### src/rtl/decode_uop_sequencer_if.sv
// ----------------------------------------------------------------------------
// decode_uop_sequencer_if
// Groups the decode-stage-2 micro-op sequencer signals into one bundle.
//
// Parameters:
//   UADDR_W  - control-store address width
//   MAX_UOPS - maximum micro-ops per instruction (power of two, >= 2)
//   CNT_W    - micro-op index width, derived from MAX_UOPS (do not override)
//
// Signals (direction as seen by the sequencer, modport slave):
//   d2_v, d2_stall, decode_address, opcode_size  - from decode / pipeline
//   cs_uop_stall, cs_next_uaddr                  - from the control store
//   int_exist, repne_terminate                   - sequence abort requests
//   cs_addr, cs_op_size                          - to the control store
//   in_uop_seq, uop_stall_out, uop_index,
//   uop_first, uop_last, uop_overflow            - sequencer status
//
// Modports:
//   slave  - the sequencer itself
//   master - the environment (decode, control store, pipeline control)
// ----------------------------------------------------------------------------
interface decode_uop_sequencer_if #(
   parameter int UADDR_W  = 8,
   parameter int MAX_UOPS = 16,
   parameter int CNT_W    = $clog2(MAX_UOPS)
);
   logic               d2_v;
   logic               d2_stall;
   logic [UADDR_W-1:0] decode_address;
   logic               opcode_size;
   logic               cs_uop_stall;
   logic [UADDR_W-1:0] cs_next_uaddr;
   logic               int_exist;
   logic               repne_terminate;
   logic [UADDR_W-1:0] cs_addr;
   logic               cs_op_size;
   logic               in_uop_seq;
   logic               uop_stall_out;
   logic [CNT_W-1:0]   uop_index;
   logic               uop_first;
   logic               uop_last;
   logic               uop_overflow;

   modport slave (
      input  d2_v, d2_stall, decode_address, opcode_size,
             cs_uop_stall, cs_next_uaddr, int_exist, repne_terminate,
      output cs_addr, cs_op_size, in_uop_seq, uop_stall_out,
             uop_index, uop_first, uop_last, uop_overflow
   );

   modport master (
      output d2_v, d2_stall, decode_address, opcode_size,
             cs_uop_stall, cs_next_uaddr, int_exist, repne_terminate,
      input  cs_addr, cs_op_size, in_uop_seq, uop_stall_out,
             uop_index, uop_first, uop_last, uop_overflow
   );
endinterface

### src/rtl/decode_uop_sequencer.sv
// ----------------------------------------------------------------------------
// decode_uop_sequencer
// Micro-op sequencer for decode stage 2. Each cycle it picks the control-store
// address: the decoder entry address for the first micro-op of an instruction,
// or the registered next-micro-address for the following ones. While more
// micro-ops are pending it stalls fetch/D1 so D2 keeps the instruction. An
// interrupt or a REPNE terminate-all aborts the sequence in the same cycle.
//
// Optional feature: define UOP_SEQ_LEN_GUARD_EN to force a runaway sequence to
// end at index MAX_UOPS-1 with a one-cycle uop_overflow pulse. Without it the
// index wraps modulo MAX_UOPS and uop_overflow is tied low.
//
// Ports:
//   clk   - clock, all state on the rising edge
//   reset - asynchronous, active-high reset
//   sq    - decode_uop_sequencer_if.slave bundle (see the interface file)
//
// Parameters UADDR_W / MAX_UOPS must match those of the connected interface.
// ----------------------------------------------------------------------------
module decode_uop_sequencer #(
   parameter int UADDR_W  = 8,
   parameter int MAX_UOPS = 16
) (
   input logic                   clk,
   input logic                   reset,
   decode_uop_sequencer_if.slave sq
);
   localparam int CNT_W = $clog2(MAX_UOPS);

   typedef enum logic [0:0] {
      ST_IDLE = 1'b0,
      ST_SEQ  = 1'b1
   } state_t;

   state_t             state_r;
   state_t             state_nxt_s;
   logic [UADDR_W-1:0] next_uaddr_r;
   logic [UADDR_W-1:0] next_uaddr_nxt_s;
   logic [CNT_W-1:0]   uop_index_r;
   logic [CNT_W-1:0]   uop_index_nxt_s;

   logic               abort_s;
   logic               guard_s;
   logic               more_s;
   logic               overflow_s;
   logic [UADDR_W-1:0] cs_addr_s;
   logic               cs_op_size_s;

   // Sequence-control terms: abort beats the length guard because guard only
   // matters when more would otherwise be asserted.
   always_comb begin
      abort_s = sq.int_exist | sq.repne_terminate;
`ifdef UOP_SEQ_LEN_GUARD_EN
      guard_s    = (uop_index_r == CNT_W'(MAX_UOPS - 1));
      overflow_s = sq.d2_v & sq.cs_uop_stall & ~abort_s & guard_s & ~sq.d2_stall;
`else
      guard_s    = 1'b0;
      overflow_s = 1'b0;
`endif
      more_s = sq.d2_v & sq.cs_uop_stall & ~abort_s & ~guard_s;
   end

   // Next-state logic: d2_stall freezes everything, even an abort.
   always_comb begin
      state_nxt_s      = state_r;
      next_uaddr_nxt_s = next_uaddr_r;
      uop_index_nxt_s  = uop_index_r;
      if (!sq.d2_stall) begin
         if (more_s) begin
            // Next address is taken verbatim; wrap handling lives in the store.
            state_nxt_s      = ST_SEQ;
            next_uaddr_nxt_s = sq.cs_next_uaddr;
            uop_index_nxt_s  = uop_index_r + CNT_W'(1'b1);
         end else begin
            state_nxt_s      = ST_IDLE;
            next_uaddr_nxt_s = next_uaddr_r;
            uop_index_nxt_s  = {CNT_W{1'b0}};
         end
      end else begin
         state_nxt_s      = state_r;
         next_uaddr_nxt_s = next_uaddr_r;
         uop_index_nxt_s  = uop_index_r;
      end
   end

   // Sequencer state registers.
   always_ff @(posedge clk or posedge reset) begin
      if (reset) begin
         state_r      <= ST_IDLE;
         next_uaddr_r <= {UADDR_W{1'b0}};
         uop_index_r  <= {CNT_W{1'b0}};
      end else begin
         state_r      <= state_nxt_s;
         next_uaddr_r <= next_uaddr_nxt_s;
         uop_index_r  <= uop_index_nxt_s;
      end
   end

   // Control-store address mux: entry address in IDLE, registered link in SEQ.
   always_comb begin
      cs_addr_s    = sq.decode_address;
      cs_op_size_s = sq.opcode_size;
      case (state_r)
         ST_IDLE: begin
            cs_addr_s    = sq.decode_address;
            cs_op_size_s = sq.opcode_size;
         end
         ST_SEQ: begin
            cs_addr_s    = next_uaddr_r;
            cs_op_size_s = 1'b0;
         end
         default: begin
            cs_addr_s    = sq.decode_address;
            cs_op_size_s = sq.opcode_size;
         end
      endcase
   end

   assign sq.cs_addr       = cs_addr_s;
   assign sq.cs_op_size    = cs_op_size_s;
   assign sq.in_uop_seq    = (state_r == ST_SEQ);
   assign sq.uop_stall_out = more_s;
   assign sq.uop_index     = uop_index_r;
   assign sq.uop_first     = sq.d2_v & (state_r == ST_IDLE);
   assign sq.uop_last      = sq.d2_v & ~more_s;
   assign sq.uop_overflow  = overflow_s;

endmodule

### src/flat_wrapper.sv
// flat-port wrapper written by rule: the top's interface ports become plain ports
module decode_uop_sequencer_flat 
#(
   parameter int UADDR_W  = 8,
   parameter int MAX_UOPS = 16
)
  (clk, reset, sq_d2_v, sq_d2_stall, sq_decode_address, sq_opcode_size, sq_cs_uop_stall, sq_cs_next_uaddr, sq_int_exist, sq_repne_terminate, sq_cs_addr, sq_cs_op_size, sq_in_uop_seq, sq_uop_stall_out, sq_uop_index, sq_uop_first, sq_uop_last, sq_uop_overflow);
  decode_uop_sequencer_if #(.UADDR_W(UADDR_W), .MAX_UOPS(MAX_UOPS)) sq_i ();
  input logic clk;
  input logic reset;
  input wire logic [$bits(sq_i.d2_v)-1:0] sq_d2_v;
  input wire logic [$bits(sq_i.d2_stall)-1:0] sq_d2_stall;
  input wire logic [$bits(sq_i.decode_address)-1:0] sq_decode_address;
  input wire logic [$bits(sq_i.opcode_size)-1:0] sq_opcode_size;
  input wire logic [$bits(sq_i.cs_uop_stall)-1:0] sq_cs_uop_stall;
  input wire logic [$bits(sq_i.cs_next_uaddr)-1:0] sq_cs_next_uaddr;
  input wire logic [$bits(sq_i.int_exist)-1:0] sq_int_exist;
  input wire logic [$bits(sq_i.repne_terminate)-1:0] sq_repne_terminate;
  output wire logic [$bits(sq_i.cs_addr)-1:0] sq_cs_addr;
  output wire logic [$bits(sq_i.cs_op_size)-1:0] sq_cs_op_size;
  output wire logic [$bits(sq_i.in_uop_seq)-1:0] sq_in_uop_seq;
  output wire logic [$bits(sq_i.uop_stall_out)-1:0] sq_uop_stall_out;
  output wire logic [$bits(sq_i.uop_index)-1:0] sq_uop_index;
  output wire logic [$bits(sq_i.uop_first)-1:0] sq_uop_first;
  output wire logic [$bits(sq_i.uop_last)-1:0] sq_uop_last;
  output wire logic [$bits(sq_i.uop_overflow)-1:0] sq_uop_overflow;
  assign sq_i.d2_v = sq_d2_v;
  assign sq_i.d2_stall = sq_d2_stall;
  assign sq_i.decode_address = sq_decode_address;
  assign sq_i.opcode_size = sq_opcode_size;
  assign sq_i.cs_uop_stall = sq_cs_uop_stall;
  assign sq_i.cs_next_uaddr = sq_cs_next_uaddr;
  assign sq_i.int_exist = sq_int_exist;
  assign sq_i.repne_terminate = sq_repne_terminate;
  assign sq_cs_addr = sq_i.cs_addr;
  assign sq_cs_op_size = sq_i.cs_op_size;
  assign sq_in_uop_seq = sq_i.in_uop_seq;
  assign sq_uop_stall_out = sq_i.uop_stall_out;
  assign sq_uop_index = sq_i.uop_index;
  assign sq_uop_first = sq_i.uop_first;
  assign sq_uop_last = sq_i.uop_last;
  assign sq_uop_overflow = sq_i.uop_overflow;
  decode_uop_sequencer #(.UADDR_W(UADDR_W), .MAX_UOPS(MAX_UOPS)) u_core (.clk(clk), .reset(reset), .sq(sq_i));
endmodule
### config.mk
export PLATFORM = asap7
export DESIGN_NAME = decode_uop_sequencer_flat
export DESIGN_NICKNAME = d
export VERILOG_FILES = /design/src/rtl/decode_uop_sequencer_if.sv /design/src/rtl/decode_uop_sequencer.sv /design/src/flat_wrapper.sv
export SDC_FILE = /design/constraint.sdc
export NUM_CORES = 1
export LEC_CHECK = 0
export BUFFER_PORTS_ARGS = -buffer_cell BUFx2_ASAP7_75t_R
export CORE_UTILIZATION = 46
export CORNER = BC
export DETAILED_ROUTE_END_ITERATION = 10
export PLACE_DENSITY = 0.79
export SLEW_MARGIN = 0
export SYNTH_ARGS = -nofsm -noshare
export SYNTH_HDL_FRONTEND = slang
export SYNTH_SLANG_ARGS = --single-unit
### constraint.sdc
# times in ps, capacitances in fF
create_clock -name clk -period 150 [get_ports clk]
set_clock_uncertainty 5 [all_clocks]
set_input_delay 7.5 -clock clk [delete_from_list [all_inputs] [get_ports clk]]
set_output_delay 7.5 -clock clk [all_outputs]
set_load 5 [all_outputs]
==> reports/metrics.yaml, run 1 <==
worst_setup_path:
  crit_path_end_kind: "primary output"
  criticalPathCategory: "reg2out"
  startpoint_type: "register"
  timing.critical_path.fanout_max: 8
  crit_required_ps: 138
  arrival_ps: 149
synthesis:
  syn_area_per_cell_um2: 0.1333
  synthAdderAreaFrac_pct: 0
  ys_async_sr_fraction_pct: 100.0
  synthDominantAreaCellType: "DFFASRHQNx1"
  synth_ff_type: "DFFASRHQNx1"
  synthDominantCellAreaShare_pct: 44.53
  synth_comb_area_leader: "simple AND/OR/NAND/NOR gates"
  netlist_instances: 83
  synth-xor-area-share_pct: 0
  synth_register_bits: 13
  synthesis.area_um2: 11.07
  netlist-cell-type-count: 24
  synth.yosys.seq_area_share_pct: 44.53
  synthSimpleGateAreaFrac_pct: 22.66
  synth_compound_gate_area_share_pct: 21.08
  synth-warning-count: 1
  post_synth_main_area_contributors: "DFFASRHQNx1, AO21x1, OA21x2"
run_status:
  failed_checks: "negative setup slack"
  run_status: "complete, but fails checks"
floorplan:
  top_level_ports: 42
  fp.dieW_um: 6.904
  die_h_um: 6.904
  floorplan.rows: 17
  core_area_um2: 22.31
  design.die.area_um2: 47.67
  initial_core_utilization_pct: 49.61
cells_and_area:
  top_library_cells_by_usage_in_the_layout_fill_and_taps_aside: "BUFx2, DFFASRHQNx1, TIEHIx1, AO21x1, BUFx3"
  final_nets: 183
  insertedDiodeCount: 0
  final_common_cell: "BUFx2"
  synthToLayoutAreaGrowth_pct: 57.45
  drive_above_1_share_pct: 53.16
routing:
  post_detailed_route_via_to_cell_ratio: 5.203
  dr_total_vias: 999
  routed_wirelength_um: 262
  drt_iter0_markers: 2
  route.antenna.remaining_nets: 0
  detailroute.wirelength.m4_um: 18
  detailroute.wirelength.m3_um: 134
  firstDrtPassIters: 2
  drc_markers: 0
  length_of_routed_wiring_on_m2_um: 88
  route.detailed.wl_per_inst_um: 1.365
sta:
  setup_repair_after_global_routing_missed_its_margin: "true"
  fin_crit_sh_pct: 107.6
  final.hold.worst_slack_ps: 2.851
  report.final.hold_viol_count: 0
  period_minus_slack_ps: 161.4
  slew_headroom_pct: 75.39
  total_neg_setup_slack_ps: -71.79
  report.final.slew_viol_count: 0
  worstMarginPinSlew_ps: 78.75
  finalSetupViolCount: 9
  postLayoutSetupSlackWorst_ps: -11.43
  max_clock_freq_mhz: 6195
power_and_ir_drop:
  cellInternalPower_uw: 231.1
  max-vdd-ir-drop_v: 0.007685
  power.static_leakage_nw: 9.308
  power_density_nw_per_um2: 19840
  netSwitchingPower_uw: 114.7
  p_sw_share_pct: 33.16
  seq_power_share_pct: 41.7
  combPwrFrac_pct: 35.8
  clockPowerShare_pct: 22.5
clock_network:
  tritoncts: "done"
  cts-root-buf: "BUFx2"
  clockBufferDepth: 2
  clk_transition_reported_paths_ps: 17
  cts_sinks: 13
  htreeDepth: 1
  worst_skew_pair.late_latency_ps: 30
  num_cts_buffers: 3
placed_design:
  port_buf_inserts: 40
  dp.final_hpwl_um: 194.3
  gp_congestion: 0.5016
  preCtsSetupSlack_ps: 15.76
flow_run:
  max_cap_viol_count: 0
worst_hold_path:
  worstHoldPathType: "in2reg"
global_route:
  grt-ovfl-total: 0
  grt_overall_usage_pct: 6.867
  grt_first_pass_wirelength_um: 424
  grt_pass1_vias: 999
  grt_max_degree: 18
Yosys cell counts (2+ instances only):
master and count:
DFFASRHQNx1 13, AO21x1 12, INVx1 10, NAND2x1 9, NOR2x1 9, OA21x2 9
BUFx2 3, AND2x2 2
worst paths after layout:
path	from	to	slack, ps	depth (start not counted)
setup / recovery	u_core.sq.in_uop_seq$_DFFE_PP0N_	sq_cs_addr[3]	-11	4
hold / removal	sq_d2_stall	u_core.sq.uop_index[0]$_DFFE_PP0N_	3	3
setup reg to reg	u_core.sq.uop_index[0]$_DFFE_PP0N_	u_core.sq.uop_index[2]$_DFFE_PP0N_	18	4
hold reg to reg	u_core.next_uaddr_r[5]$_DFFE_PP0P_	u_core.next_uaddr_r[5]$_DFFE_PP0P_	45	2
max in group asynchronous	reset	u_core.next_uaddr_r[0]$_DFFE_PP0P_	113	4
min in group asynchronous	reset	u_core.next_uaddr_r[6]$_DFFE_PP0P_	12	4
registers in the layout, indices dropped and copies added (netlist names):
register and flops:
u_core.sq.in_uop_seq 1, u_core.sq.uop_index 4, u_core.next_uaddr_r 8
routing by layer:
metal  global-route usage [%]  vias to the layer above  part of all wire [%]
M7                          0                        -                     0
M6                          0                        0                     0
M5                      3.853                        0                   8.0
M4                      2.401                       26                   6.9
M3                      14.37                       65                    51
M2                      12.91                      505                    34
M1                          -                      403                     -
what timing repair did:
| item | 4_1_cts | 5_1_grt |
|---|---|---|
| endpoints found under the hold margin | 25 | 0 |
| setup endpoints to repair | 9 | 10 |
| cloned | 0 | 0 |
| resized for setup | 12 | 6 |
| pin swaps | 3 | 4 |
| hold buffers | 19 | 0 |
| setup buffers | 2 | 1 |
power by group through the flow:
stage | registers, mW | logic [mW] | clock network, mW
finish | 0.144 | 0.124 | 0.0779
global route | 0.145 | 0.128 | 0.0830
CTS | 0.144 | 0.121 | 0.0793
detailed placement | 0.148 | 0.104 | 0
global placement | 0.147 | 0.102 | 0
floorplan | 0.145 | 0.0760 | 0
critical path, stage by stage (launching register included):
cell and delay [ps]:
DFFASRHQNx1 51, BUFx3 23, NOR2x1 9, AO21x1 17, BUFx3 17
kinds of logic after synthesis:
group,count (synthesis)
buffers and inverters,17
other,2
AND/OR/NAND/NOR,27
AO/OA/AOI/OAI,24
flip-flops,13
area by class of cell:
class | instances | area [um2]
tie cells | 14 | 0.6124
inverters | 11 | 0.5249
fillers | 129 | 4.884
well taps | 34 | 0.9914
flip-flops and latches | 13 | 4.928
repair buffers | 65 | 5.176
multi-input cells | 51 | 4.899
clock buffers | 4 | 0.2916
stage by stage:
step                      util [%]  power (mW)  area (um2)  cells
final                        78.10      0.3458       17.42    192
after global routing         78.10      0.3560       17.42    192
after CTS                    77.12      0.3444       17.20    191
after detailed placement     67.71      0.2514       15.10    166
after global placement       67.71      0.2493       15.10    166
after floorplan                  -      0.2210       11.59     95
No activity file was read; power rests on OpenSTA's default activity.
==> run 2: changes to the inputs <==
--- a/config.mk
+++ b/config.mk
@@ -9,6 +9,7 @@
 export CORE_UTILIZATION = 46
 export CORNER = BC
 export DETAILED_ROUTE_END_ITERATION = 10
+export GPL_TIMING_DRIVEN = 0
 export PLACE_DENSITY = 0.79
 export SLEW_MARGIN = 0
 export SYNTH_ARGS = -nofsm -noshare
==> run 2 against run 1 <==
Fmax increased by 1.5%. The run still ends with negative setup slack unresolved. Cell area increased by 2.8%. Highest routed layer unchanged. Combinational power about the same. Sequential share of layout area decreased by 0.78 points.
==> reports/metrics.yaml, run 2 (synthesis results as in run 1) <==
run_status:
  run_status: "complete, but fails checks"  # unchanged
  failed_checks: "negative setup slack"  # unchanged
cells_and_area:
  final_common_cell: "BUFx2"  # unchanged
  flip_flop_count_of_the_largest_register_after_layout: 8  # unchanged
  largest-register: "u_core.next_uaddr_r"  # unchanged
  finalNonFillerCells: 195  # was 192
  drive_above_1_share_pct: 54.04  # was 53.16%
  synthToLayoutAreaGrowth_pct: 61.93  # was 57.45%
  insertedDiodeCount: 0  # unchanged
  final_nets: 186  # was 183
  top_library_cells_by_usage_in_the_layout_fill_and_taps_aside: "BUFx2, DFFASRHQNx1, TIEHIx1, AO21x1, BUFx3"  # unchanged
power_and_ir_drop:
  power_density_nw_per_um2: 19250  # was 19840 nW/um2
  power.static_leakage_nw: 10.40  # was 9.308 nW
  totalPowerFinal_uw: 344.9  # was 345.8 uW
  max-vdd-ir-drop_v: 0.008805  # was 0.007685 V
sta:
  report.final.hold_viol_count: 0  # unchanged
  fin_crit_sh_pct: 106.1  # was 107.6%
  setup_repair_after_global_routing_missed_its_margin: "true"  # unchanged
  finalSetupViolCount: 10  # was 9
  report.final.slew_viol_count: 0  # unchanged
  postLayoutSetupSlackWorst_ps: -9.095  # was -11.43 ps
  max_clock_freq_mhz: 6286  # was 6195 MHz
  slew_headroom_pct: 74.92  # was 75.39%
  final.hold.worst_slack_ps: 3.334  # was 2.851 ps
  worstMarginPinSlew_ps: 80.25  # was 78.75 ps
  period_minus_slack_ps: 159.1  # was 161.4 ps
worst_setup_path:
  crit_required_ps: 138  # about the same
  startpoint_type: "register"  # unchanged
  critPathMaxStageDelay_ps: 44  # was 51 ps
  slowest_stage: "DFFASRHQNx1"  # unchanged
  arrival_ps: 147  # was 149 ps
  cp_num_buf_inv: 3  # was 2
  worst_path_dominant_cell_family: "buffers and inverters"  # was flip-flops
  timing.critical_path.fanout_max: 7  # was 8
  crit_path_end_kind: "primary output"  # unchanged
  criticalPathCategory: "reg2out"  # unchanged
  timing.critical_path.cells: "BUFx6f > BUFx6f > NOR2x1 > AO21x1 > BUFx3"  # was BUFx3 > NOR2x1 > AO21x1 > BUFx3
  reg2reg_slack_ps: 18  # about the same
  crit_top_cell: "BUFx6f"  # was BUFx3
routing:
  firstDrtPassIters: 2  # unchanged
  route.detailed.wl_per_inst_um: 1.262  # was 1.365 um
  drc_markers: 0  # unchanged
  post_detailed_route_via_to_cell_ratio: 5.154  # was 5.203
  drt_iter0_markers: 9  # was 2
  route.antenna.remaining_nets: 0  # unchanged
  dr_total_vias: 1005  # was 999
  routed_wirelength_um: 246  # was 262 um
placed_design:
  dpl.cell_count: 169  # was 166
  dp.final_hpwl_um: 188.8  # was 194.3 um
  gp_congestion: 0.5256  # was 0.5016
  port_buf_inserts: 40  # unchanged
  preCtsSetupSlack_ps: 6.825  # was 15.76 ps
floorplan:
  floorplan.rows: 17  # unchanged
  fp.dieW_um: 6.904  # unchanged
  design.die.area_um2: 47.67  # unchanged
  die_h_um: 6.904  # unchanged
  top_level_ports: 42  # unchanged
  initial_core_utilization_pct: 49.61  # unchanged
  core_area_um2: 22.31  # unchanged
global_route:
  grt_pass1_vias: 1037  # was 999
  grt_first_pass_wirelength_um: 422  # was 424 um
  grt_overall_usage_pct: 6.658  # was 6.867%
  grt_max_degree: 14  # was 18
  grt-ovfl-total: 0  # unchanged
clock_network:
  htreeDepth: 1  # unchanged
  cts-root-buf: "BUFx2"  # unchanged
  clockBufferDepth: 2  # unchanged
  tritoncts: "done"  # unchanged
  cts_sinks: 13  # unchanged
  num_cts_buffers: 3  # unchanged
  worst_skew_pair.late_latency_ps: 30  # about the same
  clk_transition_reported_paths_ps: 18  # was 17 ps
flow_run:
  max_cap_viol_count: 0  # unchanged
worst_hold_path:
  worstHoldPathType: "in2reg"  # unchanged
## run 2: final cells by class
class	instances	area [um2]
tap	34	0.9914
multi-input combinational	51	4.841
sequential	13	4.928
timing repair buffer	62	4.884
fill	119	4.389
inverter	11	0.5103
tie	14	0.6124
buffer	6	0.8602
clock buffer	4	0.2916
## run 2: worst register-to-register path, stage delays in order (launching register included)
cell,delay (ps)
DFFASRHQNx1,53
INVx1,18
AO21x1,21
NAND2x1,7
AO22x1,17
## run 2: layer usage
metal | track usage (%) | up-vias | wire length, um
M1 | - | 409 | -
M2 | 14.23 | 506 | 92
M3 | 12.87 | 65 | 113
M4 | 1.630 | 25 | 17
M5 | 3.940 | 0 | 22
M6 | 0 | 0 | 0
M7 | 0 | - | 0
## run 2: path summary, 6_finish.rpt
kind                       cells past startpoint                                 end                          startpoint
setup / recovery                               5                       sq_cs_addr[1]    u_core.sq.in_uop_seq$_DFFE_PP0N_
hold / removal                                 3  u_core.sq.uop_index[2]$_DFFE_PP0N_                         sq_d2_stall
setup reg to reg                               4  u_core.sq.uop_index[2]$_DFFE_PP0N_  u_core.sq.uop_index[0]$_DFFE_PP0N_
hold reg to reg                                2  u_core.next_uaddr_r[4]$_DFFE_PP0P_  u_core.next_uaddr_r[4]$_DFFE_PP0P_
max in group asynchronous                      4  u_core.next_uaddr_r[4]$_DFFE_PP0P_                               reset
min in group asynchronous                      4  u_core.next_uaddr_r[1]$_DFFE_PP0P_                               reset
## run 2: through the flow
stage / setup TNS [ps] / util [%] / instance area, um2
after floorplan: 0 / - / 11.59
final: -70.64 / 80.33 / 17.92
after detailed placement: 0 / 69.48 / 15.50
after global routing: -117.2 / 80.33 / 17.92
after global placement: 0 / 69.48 / 15.50
after CTS: -70.87 / 80.33 / 17.92
## run 2: timing repair
action / 4_1_cts / 5_1_grt
setup buffers: 3 / 0
endpoints found under the setup margin: 11 / 10
gates resized for setup: 19 / 0
gates cloned: 0 / 0
hold buffers: 19 / 0
hold endpoints to repair: 24 / 0
## run 2: report_power, final
group	total [mW]	internal [mW]	switching, mW	leakage [nW]
Sequential	0.144	0.127	0.0166	1.50
Combinational	0.125	0.0703	0.0544	8.73
Clock	0.0767	0.0355	0.0412	0.174
==> run 3: changes to the inputs <==
--- a/config.mk
+++ b/config.mk
@@ -5,12 +5,13 @@
 export SDC_FILE = /design/constraint.sdc
 export NUM_CORES = 1
 export LEC_CHECK = 0
+export ABC_AREA = 1
 export BUFFER_PORTS_ARGS = -buffer_cell BUFx2_ASAP7_75t_R
-export CORE_UTILIZATION = 46
+export CORE_UTILIZATION = 50
 export CORNER = BC
 export DETAILED_ROUTE_END_ITERATION = 10
 export GPL_TIMING_DRIVEN = 0
-export PLACE_DENSITY = 0.79
+export PLACE_DENSITY = 0.81
 export SLEW_MARGIN = 0
 export SYNTH_ARGS = -nofsm -noshare
 export SYNTH_HDL_FRONTEND = slang
==> run 3 against run 2 <==
The run still ends with negative setup slack unresolved. Cell count up 11%. Synthesized area rose by 28%. Synthesized cell count increased by 23%. Die area is 12% higher. Register-to-register slack gained 2 ps. Utilization is 3.7 points lower. Sequential share of layout area is 3.8 points lower. Critical endpoint is now sq_cs_addr[2]. Highest routed layer unchanged.
==> reports/metrics.yaml, run 3 <==
routing:
  route.antenna.remaining_nets: 0  # unchanged
  detailroute.wirelength.m4_um: 30  # was 17 um
  drc_markers: 0  # unchanged
  dr_total_vias: 1106  # was 1005
  drt_iter0_markers: 33  # was 9
  route.detailed.wl_per_inst_um: 1.333  # was 1.262 um
  firstDrtPassIters: 2  # unchanged
  routed_wirelength_um: 288  # was 246 um
  detailroute.wirelength.m3_um: 149  # was 113 um
  length_of_routed_wiring_on_m2_um: 86  # was 92 um
  post_detailed_route_via_to_cell_ratio: 5.120  # was 5.154
global_route:
  grt_max_degree: 14  # unchanged
  grt-ovfl-total: 0  # unchanged
  grt_pass1_vias: 1186  # was 1037
  grt_first_pass_wirelength_um: 493  # was 422 um
  grt_overall_usage_pct: 7.374  # was 6.658%
floorplan:
  initial_core_utilization_pct: 52.10  # was 49.61%
  design.die.area_um2: 53.55  # was 47.67 um2
  floorplan.rows: 19  # was 17
  fp.dieW_um: 7.318  # was 6.904 um
  die_h_um: 7.318  # was 6.904 um
  core_area_um2: 27.15  # was 22.31 um2
  top_level_ports: 42  # unchanged
clock_network:
  worst_skew_pair.late_latency_ps: 32  # was 30 ps
  cts-root-buf: "BUFx2"  # unchanged
  tritoncts: "done"  # unchanged
  num_cts_buffers: 3  # unchanged
  htreeDepth: 1  # unchanged
  clockBufferDepth: 2  # unchanged
  number_of_buffers_inserted_by_post_cts_setup_repair: 0  # was 3
  clk_transition_reported_paths_ps: 21  # was 18 ps
  cts_sinks: 13  # unchanged
run_status:
  failed_checks: "negative setup slack"  # unchanged
  run_status: "complete, but fails checks"  # unchanged
cells_and_area:
  top_library_cells_by_usage_in_the_layout_fill_and_taps_aside: "BUFx2, NOR2x2, INVx1"  # was BUFx2, DFFASRHQNx1, TIEHIx1, AO21x1, BUFx3
  final_core_utilization_pct: 76.58  # was 80.33%
  flip_flop_count_of_the_largest_register_after_layout: 8  # unchanged
  final_common_cell: "BUFx2"  # unchanged
  largest-register: "u_core.next_uaddr_r"  # unchanged
  insertedDiodeCount: 0  # unchanged
  drive_above_1_share_pct: 55.62  # was 54.04%
  nFillCells: 147  # was 119
  final_nets: 203  # was 186
  synthToLayoutAreaGrowth_pct: 47.01  # was 61.93%
  final_area_um2: 20.79  # was 17.92 um2
synthesis:
  synthDominantAreaCellType: "DFFASRHQNx1"  # unchanged
  synth_ff_type: "DFFASRHQNx1"  # unchanged
  syn_area_per_cell_um2: 0.1387  # was 0.1333 um2
  ys_async_sr_fraction_pct: 100.0  # unchanged
  post-synth-top-count-cell: "NOR2x2"  # was DFFASRHQNx1
  synthDominantCellAreaShare_pct: 34.85  # was 44.53%
  synth.yosys.seq_area_share_pct: 34.85  # was 44.53%
  synth_common_cells: "NOR2x2, INVx1, DFFASRHQNx1, NOR2x1, AOI21x1"  # was DFFASRHQNx1, AO21x1, INVx1
  synth-warning-count: 1  # unchanged
  post_synth_main_area_contributors: "DFFASRHQNx1, NOR2x2, AOI21x1"  # was DFFASRHQNx1, AO21x1, OA21x2
  synthesis.area_um2: 14.14  # was 11.07 um2
  synth_register_bits: 13  # unchanged
  netlist_instances: 102  # was 83
  netlist-cell-type-count: 23  # was 24
worst_setup_path:
  critPathMaxStageDelay_ps: 52  # was 44 ps
  crit_path_end_kind: "primary output"  # unchanged
  arrival_ps: 146  # was 147 ps
  slowest_stage: "DFFASRHQNx1"  # unchanged
  criticalPathCategory: "reg2out"  # unchanged
  timing.critical_path.fanout_max: 10  # was 7
  crit_required_ps: 138  # about the same
  timing.critical_path.cells: "BUFx3 > AO21x1 > BUFx2"  # was BUFx6f > BUFx6f > NOR2x1 > AO21x1 > BUFx3
  startpoint_type: "register"  # unchanged
placed_design:
  preCtsSetupSlack_ps: 17.16  # was 6.825 ps
  gp_congestion: 0.4910  # was 0.5256
  dp.final_hpwl_um: 223.3  # was 188.8 um
  port_buf_inserts: 40  # unchanged
  dpl_cell_area_um2: 18.69  # was 15.50 um2
worst_hold_path:
  worstHoldPathType: "in2reg"  # unchanged
power_and_ir_drop:
  power.static_leakage_nw: 11.07  # was 10.40 nW
  power_density_nw_per_um2: 24670  # was 19250 nW/um2
  totalPowerFinal_uw: 512.9  # was 344.9 uW
  max-vdd-ir-drop_v: 0.01518  # was 0.008805 V
flow_run:
  max_cap_viol_count: 0  # unchanged
sta:
  report.final.hold_viol_count: 0  # unchanged
  slew_headroom_pct: 73.61  # was 74.92%
  period_minus_slack_ps: 158.5  # was 159.1 ps
  report.final.slew_viol_count: 0  # unchanged
  max_clock_freq_mhz: 6309  # was 6286 MHz
  postLayoutSetupSlackWorst_ps: -8.496  # was -9.095 ps
  fin_crit_sh_pct: 105.7  # was 106.1%
  final.hold.worst_slack_ps: 3.343  # was 3.334 ps
  finalSetupViolCount: 10  # unchanged
  setup_repair_after_global_routing_missed_its_margin: "true"  # unchanged
  worstMarginPinSlew_ps: 84.46  # was 80.25 ps
run 3: changes by cell type after synthesis, sizes merged, moves of 2 or more:
cell / change
OA21: -8
NOR2: +21
AND4: -2
XOR2: +2
AO21: -4
INV: +6
AOI21: +10
NAND2: -6
NAND3: +2
OAI21: +2
run 3: power by group:
group	switching [mW]	internal, mW	total (mW)
registers	0.0231	0.146	0.169
logic	0.125	0.0992	0.224
clock network	0.0478	0.0718	0.120
run 3: final timing paths:
| path | from | to | slack [ps] | depth (start not counted) |
|---|---|---|---|---|
| max in group asynchronous | reset | u_core.next_uaddr_r[5]$_DFFE_PP0P_ | 113 | 4 |
| setup reg to reg | u_core.sq.uop_index[1]$_DFFE_PP0N_ | u_core.sq.uop_index[2]$_DFFE_PP0N_ | 20 | 3 |
| hold reg to reg | u_core.sq.uop_index[0]$_DFFE_PP0N_ | u_core.sq.uop_index[0]$_DFFE_PP0N_ | 46 | 2 |
| hold / removal | sq_d2_stall | u_core.sq.uop_index[3]$_DFFE_PP0N_ | 3 | 4 |
| setup / recovery | u_core.sq.in_uop_seq$_DFFE_PP0N_ | sq_cs_addr[2] | -8 | 3 |
| min in group asynchronous | reset | u_core.next_uaddr_r[7]$_DFFE_PP0P_ | 10 | 4 |
run 3: final cells by class:
| cell class | instances | area, um2 | share of cell area (%) |
|---|---|---|---|
| multi-input combinational | 64 | 7.655 | 36.82 |
| sequential | 13 | 4.928 | 23.70 |
| timing repair buffer | 60 | 4.476 | 21.53 |
| tap | 38 | 1.108 | 5.330 |
| inverter | 17 | 0.8165 | 3.927 |
| buffer | 6 | 0.7436 | 3.576 |
| tie | 14 | 0.6124 | 2.945 |
| clock buffer | 4 | 0.4520 | 2.174 |
run 3: kinds of logic after synthesis:
kind of cell	after synthesis	share of synthesized area, %
compound gates	22	16.39
xor+xnor	2	2.268
buf+inv	23	10.41
flops	13	34.85
other cells	2	0.6186
simple gates	40	35.46
run 3: critical path, delay by kind of cell (launching register included):
kind | cells | cell delay (ps)
flops | 1 | 52
buf+inv | 2 | 44
compound gates | 1 | 18
run 3: what timing repair did:
action / in CTS / in global routing
setup endpoints to repair: 10 / 11
hold endpoints to repair: 25 / 0
gates cloned: 1 / 0
resized for setup: 10 / 1
pin swaps: 2 / 0
hold buffers: 19 / 0
run 3: metrics by stage:
stage                     TNS, ps  cells
after floorplan                 0    114
after global placement          0    192
after detailed placement        0    192
after CTS                  -74.75    216
after global routing       -115.0    216
final                      -78.16    216
run 3: per-layer routing:
layer / share of wire, % / vias up / global-route usage (%)
M1: - / 442 / -
M2: 30 / 566 / 14.13
M3: 52 / 71 / 15.91
M4: 10 / 27 / 2.600
M5: 7.3 / 0 / 3.322
M6: 0 / 0 / 0
M7: 0 / - / 0
